The PDK used here is ASAP7 with modified .lib files: the timing, capacitance and power values were changed, while the .lef, .gds and wire RC files are unchanged. All results below are for the modified .lib, and differ from what the original PDK gives.

File: src/rtl/scr_brk_bod_checker_n.sv
// N-channel SCR breakdown / BOD checker with debounced shared feedback.
// Each trigger channel runs a timed window; results cross-map to partner i^1.
module scr_brk_bod_checker_n #(
  parameter int CH       = 2,
  parameter int CNT_W    = 20,
  parameter int T_BOD    = 25000,
  parameter int T_GAP    = 42400,
  parameter int T_BRK    = 900000,
  parameter int FILT_LEN = 8,
  parameter int STICKY   = 0,
  parameter int FCNT_W   = 8
) (
  input  logic                 i_clk_50m,
  input  logic                 i_rst_n,
  input  logic                 i_signal,
  input  logic [CH-1:0]        i_trig,
  input  logic                 i_signal_forbid,
  input  logic                 i_clr_sticky,
  output logic [CH-1:0]        o_brk,
  output logic [CH-1:0]        o_bod,
  output logic [CH-1:0]        o_valid,
  output logic [CH*FCNT_W-1:0] o_fault_cnt
);

  localparam int FL_W = $clog2(FILT_LEN + 1);
  localparam logic [FL_W-1:0] FL_LAST = FL_W'(FILT_LEN - 1);
  localparam logic [CNT_W-1:0] C_BOD = CNT_W'(T_BOD);
  localparam logic [CNT_W-1:0] C_GAP = CNT_W'(T_GAP);
  localparam logic [CNT_W-1:0] C_BRK = CNT_W'(T_BRK);
  localparam logic [CNT_W-1:0] C_LAT = CNT_W'(T_BRK + 2);
  localparam logic [CNT_W-1:0] C_END = CNT_W'(T_BRK + 5);
  localparam logic [FCNT_W-1:0] FC_MAX = '1;
  localparam logic STK = (STICKY != 0);

  typedef enum logic [2:0] {
    S_IDLE,
    S_BOD,
    S_GAP,
    S_BRK,
    S_TAIL
  } state_t;

  logic            r_sig_s1;
  logic            r_sig_s2;
  logic            r_fsig;
  logic            r_fsig_d;
  logic [FL_W-1:0] r_flt_cnt;
  logic            w_frise;

  logic [CH-1:0] r_trig_s1;
  logic [CH-1:0] r_trig_s2;
  logic [CH-1:0] r_trig_d;
  logic [CH-1:0] w_trig_rise;

  state_t           r_state     [CH];
  state_t           w_state_nxt [CH];
  logic [CNT_W-1:0] r_cnt       [CH];
  logic [CNT_W-1:0] w_cnt_nxt   [CH];
  logic [CH-1:0]    r_bod_hit;
  logic [CH-1:0]    r_brk_seen;
  logic [CH-1:0]    w_bod_hit_nxt;
  logic [CH-1:0]    w_brk_seen_nxt;
  logic [CH-1:0]    w_latch;

  logic [CH-1:0]     r_bod;
  logic [CH-1:0]     r_brk;
  logic [CH-1:0]     r_valid;
  logic [CH-1:0]     w_bod_nxt;
  logic [CH-1:0]     w_brk_nxt;
  logic              w_or_old;
  logic [FCNT_W-1:0] r_fcnt [CH];

  // feedback: 2-FF sync, then FILT_LEN-cycle stability filter
  always_ff @(posedge i_clk_50m or negedge i_rst_n) begin
    if (!i_rst_n) begin
      r_sig_s1  <= 1'b0;
      r_sig_s2  <= 1'b0;
      r_fsig    <= 1'b0;
      r_fsig_d  <= 1'b0;
      r_flt_cnt <= '0;
    end else begin
      r_sig_s1 <= i_signal;
      r_sig_s2 <= r_sig_s1;
      r_fsig_d <= r_fsig;
      if (r_sig_s2 != r_fsig) begin
        if (r_flt_cnt == FL_LAST) begin
          r_fsig    <= r_sig_s2;
          r_flt_cnt <= '0;
        end else begin
          r_flt_cnt <= r_flt_cnt + 1'b1;
        end
      end else begin
        r_flt_cnt <= '0;
      end
    end
  end

  assign w_frise = r_fsig & ~r_fsig_d;

  always_ff @(posedge i_clk_50m or negedge i_rst_n) begin
    if (!i_rst_n) begin
      r_trig_s1 <= '0;
      r_trig_s2 <= '0;
      r_trig_d  <= '0;
    end else begin
      r_trig_s1 <= i_trig;
      r_trig_s2 <= r_trig_s1;
      r_trig_d  <= r_trig_s2;
    end
  end

  assign w_trig_rise = r_trig_s2 & ~r_trig_d;

  always_comb begin
    for (int i = 0; i < CH; i++) begin
      w_state_nxt[i]    = r_state[i];
      w_cnt_nxt[i]      = r_cnt[i];
      w_bod_hit_nxt[i]  = r_bod_hit[i];
      w_brk_seen_nxt[i] = r_brk_seen[i];
      w_latch[i]        = 1'b0;
      if (r_state[i] != S_IDLE) begin
        w_cnt_nxt[i] = r_cnt[i] + 1'b1;
      end
      case (r_state[i])
        S_IDLE: begin
          if (w_trig_rise[i]) begin
            w_state_nxt[i]    = S_BOD;
            w_cnt_nxt[i]      = CNT_W'(1);
            w_bod_hit_nxt[i]  = 1'b0;
            w_brk_seen_nxt[i] = 1'b0;
          end
        end
        S_BOD: begin
          if (w_frise) w_bod_hit_nxt[i] = 1'b1;
          if (r_cnt[i] == C_BOD) w_state_nxt[i] = S_GAP;
        end
        S_GAP: begin
          if (r_cnt[i] == C_GAP) w_state_nxt[i] = S_BRK;
        end
        S_BRK: begin
          if (w_frise) w_brk_seen_nxt[i] = 1'b1;
          if (r_cnt[i] == C_BRK) w_state_nxt[i] = S_TAIL;
        end
        S_TAIL: begin
          if (r_cnt[i] == C_LAT) w_latch[i] = 1'b1;
          if (r_cnt[i] == C_END) begin
            w_state_nxt[i] = S_IDLE;
            w_cnt_nxt[i]   = '0;
          end
        end
        default: begin
          w_state_nxt[i] = S_IDLE;
          w_cnt_nxt[i]   = '0;
        end
      endcase
      if (i_signal_forbid) begin
        w_state_nxt[i]    = S_IDLE;
        w_cnt_nxt[i]      = '0;
        w_bod_hit_nxt[i]  = 1'b0;
        w_brk_seen_nxt[i] = 1'b0;
        w_latch[i]        = 1'b0;
      end
    end
  end

  always_ff @(posedge i_clk_50m or negedge i_rst_n) begin
    if (!i_rst_n) begin
      for (int i = 0; i < CH; i++) begin
        r_state[i] <= S_IDLE;
        r_cnt[i]   <= '0;
      end
      r_bod_hit  <= '0;
      r_brk_seen <= '0;
    end else begin
      for (int i = 0; i < CH; i++) begin
        r_state[i] <= w_state_nxt[i];
        r_cnt[i]   <= w_cnt_nxt[i];
      end
      r_bod_hit  <= w_bod_hit_nxt;
      r_brk_seen <= w_brk_seen_nxt;
    end
  end

  // a clear in the latch cycle wins over the old value, not over the new one
  assign w_or_old = STK & ~i_clr_sticky;

  always_comb begin
    w_bod_nxt = r_bod;
    w_brk_nxt = r_brk;
    if (STK && i_clr_sticky) begin
      w_bod_nxt = '0;
      w_brk_nxt = '0;
    end
    for (int i = 0; i < CH; i++) begin
      if (w_latch[i]) begin
        w_bod_nxt[i]     = r_bod_hit[i] | (w_or_old & r_bod[i]);
        w_brk_nxt[i ^ 1] = ~r_brk_seen[i] | (w_or_old & r_brk[i ^ 1]);
      end
    end
    if (i_signal_forbid) begin
      w_bod_nxt = '1;
      w_brk_nxt = '1;
    end
  end

  always_ff @(posedge i_clk_50m or negedge i_rst_n) begin
    if (!i_rst_n) begin
      r_bod   <= '1;
      r_brk   <= '1;
      r_valid <= '0;
      for (int i = 0; i < CH; i++) begin
        r_fcnt[i] <= '0;
      end
    end else begin
      r_bod   <= w_bod_nxt;
      r_brk   <= w_brk_nxt;
      r_valid <= w_latch;
      for (int i = 0; i < CH; i++) begin
        if (w_latch[i] && (r_bod_hit[i] || !r_brk_seen[i])
            && r_fcnt[i] != FC_MAX) begin
          r_fcnt[i] <= r_fcnt[i] + 1'b1;
        end
      end
    end
  end

  assign o_bod   = r_bod;
  assign o_brk   = r_brk;
  assign o_valid = r_valid & {CH{~i_signal_forbid}};

  for (genvar g = 0; g < CH; g++) begin : g_fc
    assign o_fault_cnt[g*FCNT_W +: FCNT_W] = r_fcnt[g];
  end

endmodule
File: config.mk
export PLATFORM = asap7
export DESIGN_NAME = scr_brk_bod_checker_n
export DESIGN_NICKNAME = d
export VERILOG_FILES = /design/src/rtl/scr_brk_bod_checker_n.sv
export SDC_FILE = /design/constraint.sdc
export NUM_CORES = 1
export LEC_CHECK = 0
export BUFFER_PORTS_ARGS = -buffer_cell BUFx2_ASAP7_75t_R
export CAP_MARGIN = 30
export CORE_UTILIZATION = 40
export CORNER = TC
export DETAILED_ROUTE_END_ITERATION = 8
export PLACE_DENSITY = 0.68
export SLEW_MARGIN = 0
export SYNTH_ARGS = -nofsm -noshare
export SYNTH_HDL_FRONTEND = slang
export SYNTH_SLANG_ARGS = --single-unit
export TC_NLDM_LIB_FILES = /design/modified/asap7sc7p5t_AO_RVT_TT_nldm_211120.lib /design/modified/asap7sc7p5t_INVBUF_RVT_TT_nldm_220122.lib /design/modified/asap7sc7p5t_OA_RVT_TT_nldm_211120.lib /design/modified/asap7sc7p5t_SIMPLE_RVT_TT_nldm_211120.lib /design/modified/asap7sc7p5t_SEQ_RVT_TT_nldm_220123.lib
File: constraint.sdc
# times in ps, capacitances in fF
create_clock -name i_clk_50m -period 570 [get_ports i_clk_50m]
set_input_delay 57 -clock i_clk_50m [delete_from_list [all_inputs] [get_ports i_clk_50m]]
set_output_delay 57 -clock i_clk_50m [all_outputs]
set_load 3 [all_outputs]
File: asap7_excerpts/config.mk
# Some lines of asap7/config.mk
# A value set with ?= is a default, which the design's own settings replace.
export DONT_USE_CELLS          = *x1p*_ASAP7* *xp*_ASAP7*
export DONT_USE_CELLS          += SDF* ICG*
export PLACE_DENSITY ?= 0.60
export MIN_ROUTING_LAYER       ?= M2
export MIN_CLK_ROUTING_LAYER   ?= M4
export MAX_ROUTING_LAYER       ?= M7
File: asap7_excerpts/tech.lef
# Some lines of asap7/lef/asap7_tech_1x_201209.lef
LAYER M1
  TYPE ROUTING ;
  DIRECTION VERTICAL ;
  PITCH 0.036 ;
  WIDTH 0.018 ;
END M1
LAYER M2
  TYPE ROUTING ;
  DIRECTION HORIZONTAL ;
  WIDTH 0.018 ;
  PITCH 0.045 0.036 ;
END M2
LAYER M3
  TYPE ROUTING ;
  DIRECTION VERTICAL ;
  PITCH 0.036 ;
  WIDTH 0.018 ;
END M3
LAYER M4
  TYPE ROUTING ;
  DIRECTION HORIZONTAL ;
  PITCH 0.048 ;
  WIDTH 0.024 ;
END M4
LAYER M5
  TYPE ROUTING ;
  DIRECTION VERTICAL ;
  PITCH 0.048 ;
  WIDTH 0.024 ;
END M5
LAYER M6
  TYPE ROUTING ;
  DIRECTION HORIZONTAL ;
  PITCH 0.064 ;
  WIDTH 0.032 ;
END M6
LAYER M7
  TYPE ROUTING ;
  DIRECTION VERTICAL ;
  PITCH 0.064 ;
  WIDTH 0.032 ;
  TYPE ROUTING ;
  DIRECTION VERTICAL ;
END M7
# Some lines of asap7/lef/asap7sc7p5t_28_R_1x_220121a.lef
SITE asap7sc7p5t
  CLASS CORE ;
  SIZE 0.054 BY 0.270 ;
END asap7sc7p5t
File: asap7_excerpts/setRC.tcl
# Some lines of asap7/setRC.tcl
# Resistance in kohm and capacitance in fF, per um of wire. Final timing uses extracted values instead.
set_layer_rc -layer M2 -resistance 4.62311E-02 -capacitance 1.84542E-01
set_layer_rc -layer M3 -resistance 3.63251E-02 -capacitance 1.53955E-01
set_layer_rc -layer M4 -resistance 2.03083E-02 -capacitance 1.89434E-01
set_layer_rc -layer M5 -resistance 1.93005E-02 -capacitance 1.71593E-01
set_layer_rc -layer M6 -resistance 1.18619E-02 -capacitance 1.76146E-01
set_layer_rc -layer M7 -resistance 1.25311E-02 -capacitance 1.47030E-01
set_wire_rc -signal -resistance 3.23151E-02 -capacitance 1.73323E-01
set_wire_rc -clock -resistance 5.13971E-02 -capacitance 1.44549E-01
File: asap7_excerpts/modified/cells.lib
/* Modified .lib (not the original ASAP7 values) */
/* An excerpt, not the whole library; the values are the modified ones that the flow read. Cells:
   for some kinds of gate, the type with the most instances after synthesis (run 1). Some cells of
   the worst setup path after layout (run 1) are included. Some of that path's arcs have their delay
   table, with only the index points near the path's slews and loads. Of an arc's conditions, only
   those that set its delay on the path are kept. Further tables are examples, with their first few
   index points only. All files have the units and conditions of the first. Other cells, attributes
   and tables are omitted. */
/* /design/modified/asap7sc7p5t_AO_RVT_TT_nldm_211120.lib (modified) */
library (asap7sc7p5t_AO_RVT_TT_nldm_211120) {
  delay_model : table_lookup;
  capacitive_load_unit (1,ff);
  leakage_power_unit : "1pW";
  time_unit : "1ps";
  voltage_unit : "1V";
  nom_voltage : 0.7;
  lu_table_template (delay_template_7x7_x1) {
    variable_1 : input_net_transition;
    variable_2 : total_output_net_capacitance;
  }
  cell (AO21x1_ASAP7_75t_R) {
    area : 0.08748;
    leakage_power () {
      value : 49.7465;
    }
    pin (Y) {
      direction : output;
      function : "(A1 * A2) + (B)";
      timing () {
        related_pin : "A1";
        timing_sense : positive_unate;
        timing_type : combinational;
        cell_rise (delay_template_7x7_x1) {
          index_1 ("5, 10");
          index_2 ("0.72, 1.44");
          values ( \
            "29.6182, 35.4314", \
            "31.5862, 37.3967" \
          );
        }
      }
    }
    pin (A1) {
      direction : input;
      capacitance : 0.589387;
    }
    pin (A2) {
      direction : input;
      capacitance : 0.604221;
    }
    pin (B) {
      direction : input;
      capacitance : 0.604981;
    }
  }
}
/* /design/modified/asap7sc7p5t_INVBUF_RVT_TT_nldm_220122.lib (modified) */
library (asap7sc7p5t_INVBUF_RVT_TT_nldm_211120) {
  lu_table_template (delay_template_7x7_x1) {
    variable_1 : input_net_transition;
    variable_2 : total_output_net_capacitance;
  }
  cell (BUFx2_ASAP7_75t_R) {
    area : 0.0729;
    leakage_power () {
      value : 53.2061;
    }
    pin (Y) {
      direction : output;
      function : "A";
      timing () {
        related_pin : "A";
        timing_sense : positive_unate;
        timing_type : combinational;
        cell_rise (delay_template_7x7_x1) {
          index_1 ("5, 10, 20");
          index_2 ("1.44, 2.88, 5.76");
          values ( \
            "20.3955, 24.3887, 31.5844", \
            "22.5365, 26.4457, 33.7733", \
            "26.4272, 30.3628, 37.5268" \
          );
        }
      }
    }
    pin (A) {
      direction : input;
      capacitance : 0.438109;
    }
  }
  cell (INVx1_ASAP7_75t_R) {
    area : 0.04374;
    leakage_power () {
      value : 39.9039;
    }
    pin (Y) {
      direction : output;
      function : "!A";
      timing () {
        related_pin : "A";
        timing_sense : negative_unate;
        timing_type : combinational;
        cell_rise (delay_template_7x7_x1) {
          index_1 ("5, 10");
          index_2 ("0.72, 1.44, 2.88");
          values ( \
            "8.08137, 11.5143, 18.2233", \
            "10.1783, 13.5906, 20.2561" \
          );
        }
      }
    }
    pin (A) {
      direction : input;
      capacitance : 0.607529;
    }
  }
}
/* /design/modified/asap7sc7p5t_OA_RVT_TT_nldm_211120.lib (modified) */
library (asap7sc7p5t_OA_RVT_TT_nldm_211120) {
  lu_table_template (delay_template_7x7_x1) {
    variable_1 : input_net_transition;
    variable_2 : total_output_net_capacitance;
  }
  cell (OA21x2_ASAP7_75t_R) {
    area : 0.10206;
    leakage_power () {
      value : 133.367;
    }
    pin (Y) {
      direction : output;
      function : "(A1 * B) + (A2 * B)";
      timing () {
        related_pin : "A1";
        timing_sense : positive_unate;
        timing_type : combinational;
        cell_rise (delay_template_7x7_x1) {
          index_1 ("5, 10");
          index_2 ("1.44, 2.88, 5.76");
          values ( \
            "24.6108, 28.9139, 36.3824", \
            "26.3854, 30.6855, 38.1448" \
          );
        }
      }
    }
    pin (A1) {
      direction : input;
      capacitance : 0.510309;
    }
    pin (A2) {
      direction : input;
      capacitance : 0.5381;
    }
    pin (B) {
      direction : input;
      capacitance : 0.526842;
    }
  }
}
/* /design/modified/asap7sc7p5t_SIMPLE_RVT_TT_nldm_211120.lib (modified) */
library (asap7sc7p5t_SIMPLE_RVT_TT_nldm_211120) {
  lu_table_template (delay_template_7x7_x1) {
    variable_1 : input_net_transition;
    variable_2 : total_output_net_capacitance;
  }
  power_lut_template (power_template_7x7_x1) {
    variable_1 : input_transition_time;
    variable_2 : total_output_net_capacitance;
  }
  cell (AND2x4_ASAP7_75t_R) {
    area : 0.1458;
    pin (Y) {
      direction : output;
      function : "(A * B)";
      timing () {
        related_pin : "B";
        timing_sense : positive_unate;
        timing_type : combinational;
        cell_rise (delay_template_7x7_x1) {
          index_1 ("20, 40, 80, 160");
          index_2 ("2.88, 5.76");
          values ( \
            "44.884, 51.7405", \
            "54.2834, 61.3116", \
            "66.768, 73.8657", \
            "83.0127, 90.4967" \
          );
        }
      }
    }
    pin (A) {
      direction : input;
      capacitance : 0.746659;
    }
    pin (B) {
      direction : input;
      capacitance : 0.720084;
    }
  }
  cell (AND3x1_ASAP7_75t_R) {
    area : 0.08748;
    leakage_power () {
      value : 60.456;
    }
    pin (Y) {
      direction : output;
      function : "(A * B * C)";
    }
    pin (A) {
      direction : input;
      capacitance : 0.430521;
    }
    pin (B) {
      direction : input;
      capacitance : 0.403701;
    }
    pin (C) {
      direction : input;
      capacitance : 0.403172;
    }
  }
  cell (AND3x2_ASAP7_75t_R) {
    area : 0.10206;
    pin (Y) {
      direction : output;
      function : "(A * B * C)";
      timing () {
        related_pin : "C";
        timing_sense : positive_unate;
        timing_type : combinational;
        cell_rise (delay_template_7x7_x1) {
          index_1 ("10, 20, 40");
          index_2 ("1.44, 2.88, 5.76");
          values ( \
            "56.5818, 64.7046, 78.1803", \
            "59.9581, 68.0646, 81.5658", \
            "66.0636, 74.2623, 87.7872" \
          );
        }
      }
    }
    pin (A) {
      direction : input;
      capacitance : 0.431034;
    }
    pin (B) {
      direction : input;
      capacitance : 0.402088;
    }
    pin (C) {
      direction : input;
      capacitance : 0.426403;
    }
  }
  cell (AND3x4_ASAP7_75t_R) {
    area : 0.20412;
    pin (Y) {
      direction : output;
      function : "(A * B * C)";
      timing () {
        related_pin : "A";
        timing_sense : positive_unate;
        timing_type : combinational;
        cell_rise (delay_template_7x7_x1) {
          index_1 ("40, 80, 160");
          index_2 ("2.88, 5.76, 11.52");
          values ( \
            "67.6005, 75.5764, 89.2495", \
            "81.9099, 90.1417, 103.872", \
            "101.137, 109.659, 123.393" \
          );
        }
      }
    }
    pin (A) {
      direction : input;
      capacitance : 0.726285;
    }
    pin (B) {
      direction : input;
      capacitance : 0.695575;
    }
    pin (C) {
      direction : input;
      capacitance : 0.718897;
    }
  }
  cell (AND5x2_ASAP7_75t_R) {
    area : 0.2916;
    pin (Y) {
      direction : output;
      function : "(A * B * C * D * E)";
      timing () {
        related_pin : "A";
        timing_sense : positive_unate;
        timing_type : combinational;
        cell_rise (delay_template_7x7_x1) {
          index_1 ("10, 20, 40");
          index_2 ("5.76, 11.52");
          values ( \
            "80.4317, 105.628", \
            "85.3087, 110.501", \
            "95.3163, 120.51" \
          );
        }
      }
    }
    pin (A) {
      direction : input;
      capacitance : 0.728113;
    }
    pin (B) {
      direction : input;
      capacitance : 0.692749;
    }
    pin (C) {
      direction : input;
      capacitance : 0.713807;
    }
    pin (D) {
      direction : input;
      capacitance : 0.691761;
    }
    pin (E) {
      direction : input;
      capacitance : 0.682502;
    }
  }
  cell (NAND2x1_ASAP7_75t_R) {
    area : 0.08748;
    leakage_power () {
      value : 47.4425;
    }
    pin (Y) {
      direction : output;
      function : "(!A) + (!B)";
      timing () {
        related_pin : "A";
        timing_sense : negative_unate;
        timing_type : combinational;
        cell_rise (delay_template_7x7_x1) {
          index_1 ("5, 10, 20");
          index_2 ("0.72, 1.44, 2.88");
          values ( \
            "12.8676, 16.5432, 23.7123", \
            "14.9947, 18.791, 25.9361", \
            "19.5309, 23.2556, 30.4892" \
          );
        }
      }
    }
    pin (A) {
      direction : input;
      capacitance : 0.802048;
    }
    pin (B) {
      direction : input;
      capacitance : 0.802168;
    }
  }
  cell (NOR2x1_ASAP7_75t_R) {
    area : 0.08748;
    leakage_power () {
      value : 59.9058;
    }
    pin (Y) {
      direction : output;
      function : "(!A * !B)";
      timing () {
        related_pin : "A";
        timing_sense : negative_unate;
        timing_type : combinational;
        cell_rise (delay_template_7x7_x1) {
          index_1 ("5, 10");
          index_2 ("0.72, 1.44");
          values ( \
            "9.59102, 12.4904", \
            "11.1448, 14.0671" \
          );
        }
      }
      internal_power () {
        related_pin : "B";
        rise_power (power_template_7x7_x1) {
          index_1 ("5, 10");
          index_2 ("0.72, 1.44, 2.88");
          values ( \
            "0.205273, 0.209296, 0.212187", \
            "0.198765, 0.204955, 0.206672" \
          );
        }
      }
    }
    pin (A) {
      direction : input;
      capacitance : 0.851156;
    }
    pin (B) {
      direction : input;
      capacitance : 0.864603;
    }
  }
  cell (OR3x1_ASAP7_75t_R) {
    area : 0.08748;
    leakage_power () {
      value : 81.0049;
    }
    pin (Y) {
      direction : output;
      function : "(A) + (B) + (C)";
      timing () {
        related_pin : "A";
        timing_sense : positive_unate;
        timing_type : combinational;
        cell_rise (delay_template_7x7_x1) {
          index_1 ("5, 10, 20");
          index_2 ("0.72, 1.44");
          values ( \
            "19.691, 24.2202", \
            "22.171, 26.6917", \
            "26.426, 30.9576" \
          );
        }
      }
      internal_power () {
        related_pin : "C";
        rise_power (power_template_7x7_x1) {
          index_1 ("5, 10, 20");
          index_2 ("0.72, 1.44");
          values ( \
            "0.0830746, 0.0865504", \
            "0.0800116, 0.0834228", \
            "0.0768235, 0.0794908" \
          );
        }
      }
    }
    pin (A) {
      direction : input;
      capacitance : 0.490952;
    }
    pin (B) {
      direction : input;
      capacitance : 0.459041;
    }
    pin (C) {
      direction : input;
      capacitance : 0.459279;
    }
  }
  cell (TIEHIx1_ASAP7_75t_R) {
    area : 0.04374;
    leakage_power () {
      value : 0.47349;
    }
    pin (H) {
      direction : output;
      function : "1";
    }
  }
  cell (XNOR2x1_ASAP7_75t_R) {
    area : 0.17496;
    leakage_power () {
      value : 123.144;
    }
    pin (Y) {
      direction : output;
      function : "(A * B) + (!A * !B)";
      timing () {
        related_pin : "B";
        timing_sense : positive_unate;
        timing_type : combinational;
        when : "A";
        cell_rise (delay_template_7x7_x1) {
          index_1 ("20, 40, 80");
          index_2 ("0.72, 1.44");
          values ( \
            "42.2333, 45.9864", \
            "49.139, 53.0567", \
            "59.6975, 63.7588" \
          );
        }
      }
    }
    pin (A) {
      direction : input;
      capacitance : 1.20045;
    }
    pin (B) {
      direction : input;
      capacitance : 1.19792;
    }
  }
}
/* /design/modified/asap7sc7p5t_SEQ_RVT_TT_nldm_220123.lib (modified) */
library (asap7sc7p5t_SEQ_RVT_TT_nldm_220123) {
  lu_table_template (delay_template_7x7) {
    variable_1 : input_net_transition;
    variable_2 : total_output_net_capacitance;
  }
  power_lut_template (passive_power_template_7x1) {
    variable_1 : input_transition_time;
  }
  cell (DFFASRHQNx1_ASAP7_75t_R) {
    area : 0.37908;
    leakage_power () {
      value : 109.651;
    }
    pin (QN) {
      direction : output;
      function : "IQN";
      timing () {
        related_pin : "CLK";
        timing_sense : non_unate;
        timing_type : rising_edge;
        cell_rise (delay_template_7x7) {
          index_1 ("20, 40");
          index_2 ("1.44, 2.88");
          values ( \
            "109.592, 124.767", \
            "119.494, 134.689" \
          );
        }
      }
    }
    pin (CLK) {
      direction : input;
      capacitance : 0.347174;
      internal_power () {
        when : "(!D * !RESETN * !SETN * !QN)";
        rise_power (passive_power_template_7x1) {
          index_1 ("5, 10, 20");
          values ( \
            "0.229632, 0.227133, 0.222936" \
          );
        }
      }
    }
    pin (D) {
      direction : input;
      capacitance : 0.421259;
    }
    pin (RESETN) {
      direction : input;
      capacitance : 0.554842;
    }
    pin (SETN) {
      direction : input;
      capacitance : 0.809588;
    }
    ff (IQN,IQNN) {
      clear : "!SETN";
      clocked_on : "CLK";
      next_state : "!D";
      preset : "!RESETN";
    }
  }
}
Results with the modified .lib:
# ---- Word-level counts from Yosys, hierarchy flattened
# Index checks and enable logic that the tools add are counted.
# Widths: inputs -> output; s select.
dict set report classes {
  add_sub_neg 5
  eq_ne 36
  muxes 49
  bitwise_logic 8
  n_reduce_logical 27
}
# cell count
set op_table {}
lappend op_table {{$mux 20} 8}
lappend op_table {{$eq 20x20->1 const B} 6}
lappend op_table {{$pmux 20 s3} 2}
lappend op_table {{$ne 3x3->1 const B} 14}
lappend op_table {{$add 20x1->20 const B} 2}
lappend op_table {{$eq 20x15->1 const B} 2}
lappend op_table {{$eq 20x16->1 const B} 2}
lappend op_table {{$mux 3} 12}
lappend op_table {{$pmux 3 s5} 2}
lappend op_table {{$reduce_bool 3->1} 6}
lappend op_table {{$mux 1} 17}
lappend op_table {{$add 8x1->8 const B} 2}
lappend op_table {{$ne 8x8->1 const B} 2}
lappend op_table {{$eq 3x2->1 const B} 4}
lappend op_table {{$reduce_and 3->1} 4}
lappend op_table {{$reduce_and 5->1} 2}
lappend op_table {{$mux 4} 2}
lappend op_table {{$pmux 1 s2} 4}
lappend op_table {{$eq 3x1->1 const B} 2}
lappend op_table {{$eq 3x3->1 const B} 2}
lappend op_table {{$logic_not 3->1} 2}
lappend op_table {{$reduce_or 3->1} 2}
lappend op_table {{$add 4x1->4 const B} 1}
lappend op_table {{$and 2x2->2} 2}
lappend op_table {{11 further kinds} 21}
dict set report word_totals {
  ff_bits 86
  in_bits 7
  output_inout_bits 22
}

# ---- Depth between registers and ports, before layout
# Gate-level depths: netlist (run 1).
dict set report depth {
  ltp_word 6
  ltp_mapped 9
  mapped_depth_nobuf 6
}

# ---- Worst setup path after synthesis (run 1)
# No wires, ideal clock.
dict set report synth_path {
  path_kind {reg2reg}
  start {reg r_state[1] (netlist bit)}
  end {reg r_cnt[19] (netlist bit)}
  setup_time_ps 42.8
  arrival_ps 541.9
  required_ps 527.2
  slack_ps -14.7
  stages_incl_launch_ff 9
  path_cell_list {DFFASRHQNx1 -> AND3x1 -> BUFx2 -> OR5x1 -> BUFx3 -> OR5x1 -> OR5x1 -> XNOR2x1 -> NOR2x1}
}
# item line_no
set synth_lines {}
lappend synth_lines {{from (decl)} 55} ;# state_t r_state [CH];
lappend synth_lines {{from (signal, indexed assignment)} 176} ;# r_state[i] <= w_state_nxt[i];
lappend synth_lines {{to (signal, indexed assignment)} 177} ;# r_cnt[i] <= w_cnt_nxt[i];
lappend synth_lines {{to (decl)} 57} ;# logic [CNT_W-1:0] r_cnt [CH];

# ---- Final worst setup path (run 1)
dict set report layout_path {
  start {reg r_state[3] (netlist bit)}
  end {reg r_fcnt, in the netlist o_fault_cnt[5]}
}
dict set report layout_via {
  elab_chain_cells 5
}
# item line_no
set layout_rtl {}
lappend layout_rtl {{$eq 3x3->1} 124} ;# case (r_state[i])
lappend layout_rtl {{$mux 1} 124}
lappend layout_rtl {{$mux 1} 156} ;# if (i_signal_forbid) begin
lappend layout_rtl {{$logic_and 1x1->1} 219} ;# if (w_latch[i] && (r_bod_hit[i] || !r_brk_seen[i])
lappend layout_rtl {{$logic_and 1x1->1} 220} ;# && r_fcnt[i] != FC_MAX) begin
lappend layout_rtl {{to (signal, indexed assignment)} 221} ;# r_fcnt[i] <= r_fcnt[i] + 1'b1;
lappend layout_rtl {{to (decl)} 71} ;# logic [FCNT_W-1:0] r_fcnt [CH];
# Every way passes these cells.
# A chain may end at the register's enable or synchronous reset.

# ---- The excerpt's cells in the synthesized netlist (run 1)
# cell count area_um2
set synth_cell_usage {}
lappend synth_cell_usage {DFFASRHQNx1 86 32.601}
lappend synth_cell_usage {INVx1 76 3.324}
lappend synth_cell_usage {NOR2x1 46 4.024}
lappend synth_cell_usage {OR3x1 40 3.499}
lappend synth_cell_usage {AO21x1 36 3.149}
lappend synth_cell_usage {BUFx2 25 1.822}
lappend synth_cell_usage {OA21x2 23 2.347}
lappend synth_cell_usage {AND3x1 22 1.925}
lappend synth_cell_usage {NAND2x1 21 1.837}
lappend synth_cell_usage {XNOR2x1 8 1.400}
lappend synth_cell_usage {AND5x2 3 0.875}
lappend synth_cell_usage {AND3x4 1 0.204}
lappend synth_cell_usage {AND2x4 1 0.146}
lappend synth_cell_usage {AND3x2 1 0.102}
lappend synth_cell_usage {TIEHIx1 1 0.044}
lappend synth_cell_usage {{other types (33)} 174 20.704}
lappend synth_cell_usage {{all cells} 564 78.003}

# ---- Slew, load and delay along the final worst setup path (run 1)
# Extracted parasitics: loads include the wires, and delays are computed at the effective capacitance, not at the whole load.
dict set report layout_launch {
  path_kind {reg2reg}
  launch_clock_arrival_ps 73.9
}
# cell arc edges wire_delay_in_ps input_transition_ps load_fF cell_delay_ps out_arrival_ps
set layout_path_arcs {}
lappend layout_path_arcs {DFFASRHQNx1 CLK->QN rise->rise 0.0 28.7 1.57 115.2 189.0}
lappend layout_path_arcs {AND2x4 B->Y rise->rise 0.2 48.9 2.85 56.9 246.2}
lappend layout_path_arcs {AND5x1 E->Y rise->rise 0.3 24.1 1.12 85.9 332.4}
lappend layout_path_arcs {AND5x2 A->Y rise->rise 0.2 38.7 3.44 84.3 416.8}
lappend layout_path_arcs {AND3x4 A->Y rise->rise 0.7 49.0 1.38 66.6 484.2}
lappend layout_path_arcs {AND3x2 C->Y rise->rise 0.1 22.6 2.14 64.6 549.0}
lappend layout_path_arcs {XNOR2x1 B->Y rise->rise 0.2 34.4 0.52 46.1 595.3}
dict set report layout_path_end {
  arrival_ps 595.3
  required_ps 611.9
  slack_ps 16.5
}

Results with the modified .lib:
==> results of run 1 <==
per-layer routing:
layer  wire [um]  up-vias  GRT usage [%]
M1             -     2148              -
M6             0        0              0
M3           728      259           13.9
M4           102       26           1.36
M5            29        0           1.85
M7             0        -              0
M2           584     3095           17.0
what timing repair did:
item	CTS	global route
setup buffers	1	0
hold buffers	10	0
endpoints found under the hold margin	28	0
setup endpoints to repair	1	1
pin swaps	1	1
kinds of logic after synthesis:
logic type,count (synthesis),synth area share [%]
simple gates,234,29.5
other cells,1,0.0561
buf+inv,113,8.56
flops,86,41.8
compound gates,114,16.6
xor+xnor,16,3.44
layout by cell type, fill, tap and decap left out, types with 2 or more instances in the layout:
cell,n
DFFASRHQNx1,86
OAI21x1,15
BUFx3,58
TIEHIx1,86
OA31x2,2
OA211x2,3
XOR2x2,4
AO21x1,36
NAND3x1,4
OR5x1,8
AO221x1,4
AND3x1,22
OR4x1,21
AND2x2,15
AO32x1,2
AND4x1,11
INVx3,3
XNOR2x2,4
BUFx4,9
AOI21x1,16
OA21x2,23
XNOR2x1,8
AND5x1,11
NAND2x1,21
AOI211x1,6
NOR2x1,46
AND4x2,2
INVx2,4
INVx1,76
OR3x1,40
AND5x2,3
NOR3x1,4
OR2x2,21
BUFx2,38
worst min-delay path: stages:
cell,delay [ps]
BUFx2,17
BUFx2,20
BUFx2,20
path summary, 6_finish.rpt:
check	from	to	depth (start not counted)
max	r_state[3]$_DFFE_PN0P_	o_fault_cnt[5]$_DFFE_PN0P_	6
min	i_trig[0]	r_trig_s1[0]$_DFF_PN0_	3
max reg2reg	r_state[3]$_DFFE_PN0P_	o_fault_cnt[5]$_DFFE_PN0P_	6
min reg2reg	r_sig_s1$_DFF_PN0_	r_sig_s2$_DFF_PN0_	1
max in group asynchronous	i_rst_n	r_cnt[5]$_DFF_PN0_	5
min in group asynchronous	i_rst_n	o_bod[0]$_DFFE_PN1P_	4
power groups by stage:
stage	clock network [mW]	logic (mW)	registers (mW)
6_report	0.0815	0.162	0.122
3_3_place_gp	0	0.158	0.125
3_5_place_dp	0	0.160	0.126
5_1_grt	0.0889	0.171	0.123
4_1_cts	0.0845	0.162	0.122
2_1_floorplan	0	0.140	0.124
registers in the layout (all words and copies together) (netlist names):
signal / flops
r_cnt: 40
o_fault_cnt: 16
r_state: 6
r_flt_cnt: 4
o_bod: 2
o_brk: 2
r_bod_hit: 2
r_brk_seen: 2
r_trig_d: 2
r_trig_s1: 2
r_trig_s2: 2
r_valid: 2
r_fsig: 1
r_fsig_d: 1
r_sig_s1: 1
r_sig_s2: 1
stage by stage:
stage | TNS [ps] | setup slack, ps | instances | hold slack, ps
finish | 0 | 16.5 | 827 | 8.36
global route | 0 | 2.66 | 827 | 0.0893
CTS | 0 | 8.25 | 827 | 3.98
detailed placement | 0 | 5.21 | 800 | 56.3
global placement | 0 | 9.89 | 800 | 55.7
floorplan | -1.95 | -1.95 | 649 | 9.53
layout make-up:
type / count / share of cell area, %
Timing Repair Buffer: 95 / 8.57
Tap cell: 102 / 3.28
Inverter: 78 / 3.79
Multi-Input combinational cell: 364 / 42.7
Tie cell: 86 / 4.15
Sequential cell: 86 / 36.0
Clock inverter: 6 / 0.498
Clock buffer: 10 / 1.09
==> impl_metrics.tcl, run 1 <==
set metrics [dict create \
    root_buffer "BUFx4" \
    drt_iter0_drc 139 \
    status "complete, no violations" \
    cp_data_required_time_ps 612 \
    crit_fanout 4 \
    max_freq_mhz 1810 \
    clk-insertion-delay-late_ps 76 \
    p_leak_nw 37.3 \
    power_density_mw_per_mm2 4030 \
    drive_gt1_share_pct 27.6 \
    max-slew-margin-rel_pct 44.6 \
    netlist.area_leader.share_pct 41.8 \
    die_h_um 16.0 \
    crit_slowest_cell "DFFASRHQNx1" \
    fin_nets 727 \
    post_cts_resized 0 \
    min_path_type "primary input to flip-flop" \
    ys_types 48 \
    start_util_pct 40.7 \
    finalCriticalPeriod_ps 553 \
    synthArstFlopShare_pct 100 \
    routabilityCongestion 0.577 \
    io_pins 29 \
    crit_family "simple AND/OR/NAND/NOR gates" \
    worst_pin_slew_ps 177 \
    synth_area_sq_um 78.0 \
    yosys_register_bits 86 \
    first_pass_iters 4 \
    die_w_um 16.0 \
    pwr-share-seq_pct 33.4 \
    htreeDepth 3 \
    area_growth_pct 16.2 \
    rsz0062_at_grt "no" \
    period_share_pct 97.1 \
    path_clk_slew_ps 29 \
    fin_total_pwr_mw 0.366 \
    synth_seq_area_share_pct 41.8 \
    drv_slew 0 \
    seqCellArea_sq_um 32.6 \
    fp-row-count 51 \
    portBuffers 27 \
    synth_commonest_cells "DFFASRHQNx1, INVx1, NOR2x1" \
    cts.path.max_buffers 2 \
    hpwl_um 1110 \
    dpl_cell_area_sq_um 88.4 \
    ys.warnings.count 1 \
    viasPerCell 6.68 \
    synth_ff_type "DFFASRHQNx1" \
    wire_per_inst_um 1.75 \
    fin_area_sq_um 90.7 \
    drv_cap 0 \
    grt_first_pass_wirelength_um 2420 \
    grt_max_degree 62 \
    cts_tree "done" \
    p_sw_mw 0.157 \
    cp_num_buf_inv 0 \
    grt-ovfl-total 0 \
    crit_path_end_kind "flip-flop" \
    max-vdd-ir-drop_v 0.00126 \
    postSynthAreaPerCell_sq_um 0.138 \
    path_cells "AND2x4 > AND5x1 > AND5x2 > AND3x4 > AND3x2 > XNOR2x1" \
    power.share.switching_pct 42.9 \
    p_comb_share_pct 44.4 \
    hold_viol_final 0 \
    multi_input_area_sq_um 38.7 \
    track_usage_pct 6.99 \
    fp.coreArea_sq_um 192 \
    finalSetupViolCount 0 \
    wirelength_um 1440 \
    vias 5528 \
    synth_area_leaders "DFFASRHQNx1, NOR2x1, OR3x1" \
    clock-sinks 86 \
    num_antenna_cells 0 \
    die_area_sq_um 255 \
    final_util_pct 47.3 \
    n_fill_cell 970 \
    cpPeakStageDelay_ps 115 \
    fin_skew_ps 6.95 \
    yosysTopAreaCell "DFFASRHQNx1" \
    start_kind "flip-flop" \
    ant_nets 0 \
    power.internal_mw 0.209 \
    grt_pass1_vias 5092 \
    worst_ep_arrival_time_ps 595 \
    clockPowerShare_pct 22.3 \
    drc 0 \
    yosysMostFrequentCell "DFFASRHQNx1" \
    path_class "flip-flop to flip-flop" \
    regToRegSetupSlack_ps 17 \
    synth_cells 564 \
    numCtsBuffers 9 \
]
(Power assumes the default switching activity.)
==> run 2: changes to the inputs <==
--- a/config.mk
+++ b/config.mk
@@ -10,7 +10,7 @@
 export CORE_UTILIZATION = 40
 export CORNER = TC
 export DETAILED_ROUTE_END_ITERATION = 8
-export PLACE_DENSITY = 0.68
+export GPL_TIMING_DRIVEN = 0
 export SLEW_MARGIN = 0
 export SYNTH_ARGS = -nofsm -noshare
 export SYNTH_HDL_FRONTEND = slang
==> constraint.sdc (replaced) <==
# times in ps, capacitances in fF
create_clock -name i_clk_50m -period 570 [get_ports i_clk_50m]
set_input_delay 0 -clock i_clk_50m [delete_from_list [all_inputs] [get_ports i_clk_50m]]
set_output_delay 0 -clock i_clk_50m [all_outputs]
set_load 3 [all_outputs]
Results with the modified .lib:
==> run 2 against run 1 <==
Utilization grew 1.5 points. Combinational power grew 7%. Sequential share of layout area shrank 1.1 points. Flip-flop and latch count is the same. Die area is the same. First-iteration DRC count grew 6.5%. Clock skew shrank 1.8 ps. Largest power group unchanged. Power grew 7.6%.
==> impl_metrics.tcl, run 2 (synthesis results as in run 1) <==
set metrics [dict create \
    status "complete, no violations" \
    clock-sinks 86 \
    start_kind "flip-flop" \
    cp_data_required_time_ps 618 \
    routabilityCongestion 0.561 \
    viasPerCell 6.66 \
    die_h_um 16.0 \
    mostFrequentLayoutCells "DFFASRHQNx1, TIEHIx1, INVx1" \
    worst_pin_slew_ps 187 \
    drt_iter0_drc 148 \
    path_class "flip-flop to flip-flop" \
    place_inst 778 \
    max-vdd-ir-drop_v 0.00137 \
    ant_nets 0 \
    grt_pass1_vias 5154 \
    num_antenna_cells 0 \
    top_layer_used "M5" \
    htreeDepth 3 \
    top_register "r_cnt" \
    clk-insertion-delay-late_ps 75 \
    finalCriticalPeriod_ps 557 \
    p_leak_nw 38.8 \
    die_w_um 16.0 \
    io_pins 29 \
    cts.path.max_buffers 2 \
    grt-ovfl-total 0 \
    grt_max_degree 47 \
    drv_slew 0 \
    fin_nets 748 \
    power_density_mw_per_mm2 4210 \
    start_util_pct 40.7 \
    fin_total_pwr_mw 0.394 \
    fin_skew_ps 5.15 \
    crit_path_end_kind "flip-flop" \
    first_pass_iters 4 \
    hold_viol_final 0 \
    drc 0 \
    worst_ep_arrival_time_ps 604 \
    stdcell_count 848 \
    max-slew-margin-rel_pct 41.6 \
    fp.coreArea_sq_um 192 \
    crit_fanout 10 \
    path_clk_slew_ps 28 \
    area_growth_pct 19.9 \
    rsz0062_at_grt "no" \
    drive_gt1_share_pct 29.8 \
    regToRegSetupSlack_ps 13 \
    die_area_sq_um 255 \
    numCtsBuffers 9 \
    root_buffer "BUFx4" \
    portBuffers 26 \
    wirelength_um 1530 \
    wire_per_inst_um 1.80 \
    cts_tree "done" \
    min_path_type "primary input to asynchronous set/reset pin" \
    period_share_pct 97.7 \
    track_usage_pct 7.31 \
    m3WireLength_um 747 \
    fp-row-count 51 \
    max_freq_mhz 1800 \
    finalSetupViolCount 0 \
    drv_cap 0 \
    vias 5650 \
    drt-m2-wl_um 637 \
    largest_reg_flops 40 \
    wl_m4_um 122 \
    tns_ps 0 \
    hpwl_um 1080 \
    grt_first_pass_wirelength_um 2500 \
    holdWs_ps 11.0 \
]
-- run 2: layout make-up --
class                      instances  area, sq um
buffer                            35         3.32
clock buffer                      13         1.65
clock inverter                     3        0.233
fill                            1032         98.3
inverter                          78         3.44
multi-input combinational        364         39.0
sequential                        86         32.6
tap                              102         2.97
tie                               86         3.76
timing repair buffer              81         6.62
-- run 2: power breakdown --
group          switching, mW  internal [mW]
Sequential           0.00739          0.113
Clock                 0.0508         0.0495
Combinational          0.101         0.0719
Total                  0.159          0.234
-- run 2: final timing paths --
check | from | end | depth (start not counted)
setup / recovery | r_state[3]$_DFFE_PN0P_ | r_cnt[39]$_DFF_PN0_ | 8
hold / removal | i_rst_n | r_cnt[26]$_DFF_PN0_ | 6
setup reg to reg | r_state[3]$_DFFE_PN0P_ | r_cnt[39]$_DFF_PN0_ | 8
hold reg to reg | r_trig_s1[0]$_DFF_PN0_ | r_trig_s2[0]$_DFF_PN0_ | 1
max in group asynchronous | i_rst_n | o_bod[1]$_DFFE_PN1P_ | 7
min in group i_clk_50m | i_signal | r_sig_s1$_DFF_PN0_ | 6
-- run 2: through the flow --
step,instance area (sq um),utilization (%),worst slack (ps)
after floorplan,81.7,-,-1.95
after global placement,86.6,45.1,-39.1
after detailed placement,86.9,45.3,-35.7
after CTS,92.4,48.2,-4.80
after global routing,93.6,48.8,0.167
final,93.6,48.8,13.2
-- run 2: worst max-delay path, cell delays in order (launching register included) --
cell	delay [ps]
DFFASRHQNx1	122
BUFx12f	38
AO31x2	43
OR4x1	55
BUFx2	39
OR4x1	66
OR3x1	53
XOR2x2	70
AND2x2	41
-- run 2: what timing repair did --
action,4_1_cts,5_1_grt
gates resized for setup,0,4
hold buffers,23,0
cloned,0,0
endpoints found under the hold margin,100,0
setup buffers,22,9
pin swaps,5,6
setup endpoints to repair,19,7
-- run 2: routing by layer --
layer / vias to the layer above / global-route usage, %
M3: 260 / 14.3
M5: 0 / 1.55
M2: 3176 / 18.0
M6: 0 / 0
M1: 2190 / -
M7: - / 0
M4: 24 / 1.92
==> run 3: changes to the inputs <==
--- a/config.mk
+++ b/config.mk
@@ -11,6 +11,7 @@
 export CORNER = TC
 export DETAILED_ROUTE_END_ITERATION = 8
 export GPL_TIMING_DRIVEN = 0
+export SETUP_SLACK_MARGIN = 40.0
 export SLEW_MARGIN = 0
 export SYNTH_ARGS = -nofsm -noshare
 export SYNTH_HDL_FRONTEND = slang
Results with the modified .lib:
==> run 3 against run 2 <==
Via count increased by 7.5%. Largest power group unchanged. Critical path type unchanged. Combinational power increased by 14%. Clock power rose by 9%. Critical endpoint is now o_fault_cnt[14]$_DFFE_PN0P_.
==> impl_metrics.tcl, run 3 (synthesis results as in run 1) <==
set metrics [dict create \
    fin_nets 803 \
    final_util_pct 52.0 \
    min_path_type "primary input to asynchronous set/reset pin" \
    fin_ws_ps 32.7 \
    cts_tree "done" \
    m3WireLength_um 820 \
    portBuffers 26 \
    largest_reg_flops 40 \
    max_freq_mhz 1860 \
    vias 6071 \
    finalCriticalPeriod_ps 537 \
    crit_path_end_kind "flip-flop" \
    power_density_mw_per_mm2 4260 \
    ant_nets 0 \
    clk-insertion-delay-late_ps 76 \
    num_antenna_cells 0 \
    wirelength_um 1650 \
    routabilityCongestion 0.555 \
    rsz0062_at_grt "yes" \
    top_layer_used "M5" \
    die_w_um 16.0 \
    fin_skew_ps 4.70 \
    first_pass_iters 4 \
    drv_slew 0 \
    p_leak_nw 43.8 \
    grt_max_degree 35 \
    clock-sinks 86 \
    finalSetupViolCount 0 \
    grt-ovfl-total 0 \
    max-slew-margin-rel_pct 73.2 \
    tns_ps 0 \
    reg2reg_from "r_cnt[19]$_DFF_PN0_" \
    drc 0 \
    cp_data_required_time_ps 612 \
    regToRegSetupSlack_ps 33 \
    viasPerCell 6.72 \
    drive_gt1_share_pct 35.5 \
    wl_m4_um 124 \
    max-vdd-ir-drop_v 0.00153 \
    worst_pin_slew_ps 85.6 \
    io_pins 29 \
    numCtsBuffers 9 \
    htreeDepth 3 \
    drt-m2-wl_um 681 \
    crit_fanout 6 \
    fp.coreArea_sq_um 192 \
    fin_total_pwr_mw 0.426 \
    hold_viol_final 0 \
    root_buffer "BUFx4" \
    pre_cts_ws_ps -34.0 \
    track_usage_pct 7.84 \
    path_class "flip-flop to flip-flop" \
    grt_pass1_vias 5599 \
    r2r_cells 6 \
    hpwl_um 1120 \
    grt_first_pass_wirelength_um 2670 \
    start_util_pct 40.7 \
    fp-row-count 51 \
    r2r_end "o_fault_cnt[14]$_DFFE_PN0P_" \
    status "complete, no violations" \
    mostFrequentLayoutCells "BUFx3, DFFASRHQNx1, TIEHIx1" \
    die_area_sq_um 255 \
    die_h_um 16.0 \
    drt_iter0_drc 111 \
    top_register "r_cnt" \
    worst_ep_arrival_time_ps 579 \
    cts.path.max_buffers 2 \
    start_kind "flip-flop" \
    period_share_pct 94.3 \
    path_clk_slew_ps 28 \
    area_growth_pct 27.9 \
    drv_cap 0 \
    wire_per_inst_um 1.83 \
    layout_commonest_cell "BUFx3" \
]
-- run 3: repair_timing --
item,4_1_cts,5_1_grt
resized for setup,4,12
setup endpoints to repair,41,28
hold endpoints to repair,105,0
hold buffers,25,0
setup buffers,64,19
pin swaps,19,29
-- run 3: area by class of cell --
type,count,area (sq um)
tie,86,3.76
timing repair buffer,136,11.8
clock inverter,4,0.321
multi-input combinational,364,39.8
tap,102,2.97
inverter,78,3.46
clock buffer,12,1.74
buffer,35,3.43
sequential,86,32.6
fill,1047,92.1
-- run 3: worst max path at each step --
| stage | slack [ps] | end | startpoint |
|---|---|---|---|
| after floorplan | -2 | r_cnt[19]$_DFF_PN0_ | r_state[1]$_DFFE_PN0P_ |
| after global placement | -28 | o_fault_cnt[14]$_DFFE_PN0P_ | r_cnt[12]$_DFF_PN0_ |
| after detailed placement | -34 | o_fault_cnt[14]$_DFFE_PN0P_ | r_cnt[12]$_DFF_PN0_ |
| after CTS | 32 | o_fault_cnt[14]$_DFFE_PN0P_ | r_cnt[12]$_DFF_PN0_ |
| after global routing | 20 | o_fault_cnt[14]$_DFFE_PN0P_ | r_cnt[12]$_DFF_PN0_ |
| final | 33 | o_fault_cnt[14]$_DFFE_PN0P_ | r_cnt[19]$_DFF_PN0_ |
-- run 3: worst max-delay path: stages, from the launching register on --
cell and delay [ps]:
DFFASRHQNx1 119, OR4x1 74, OR3x1 53, OR5x1 72, AO221x2 89, OR4x1 68
XNOR2x1 28
-- run 3: metal layers --
metal / vias up / global-route usage [%]
M7: - / 0
M6: 0 / 0
M5: 0 / 1.98
M4: 26 / 1.57
M3: 299 / 15.6
M2: 3445 / 19.1
M1: 2301 / -
-- run 3: metrics by stage --
step | hold slack [ps] | std cells | cell area [sq um]
2_1_floorplan | -47.5 | 649 | 82.2
3_3_place_gp | 0.821 | 777 | 87.0
3_5_place_dp | -11.0 | 779 | 87.7
4_1_cts | 0.939 | 884 | 97.5
5_1_grt | 4.49 | 903 | 99.8
6_report | 3.52 | 903 | 99.8
-- run 3: power by group --
group | switching, mW | total (mW) | internal [mW]
sequential | 0.00666 | 0.120 | 0.113
clock | 0.0537 | 0.109 | 0.0553
combinational | 0.109 | 0.197 | 0.0882
total | 0.169 | 0.426 | 0.256
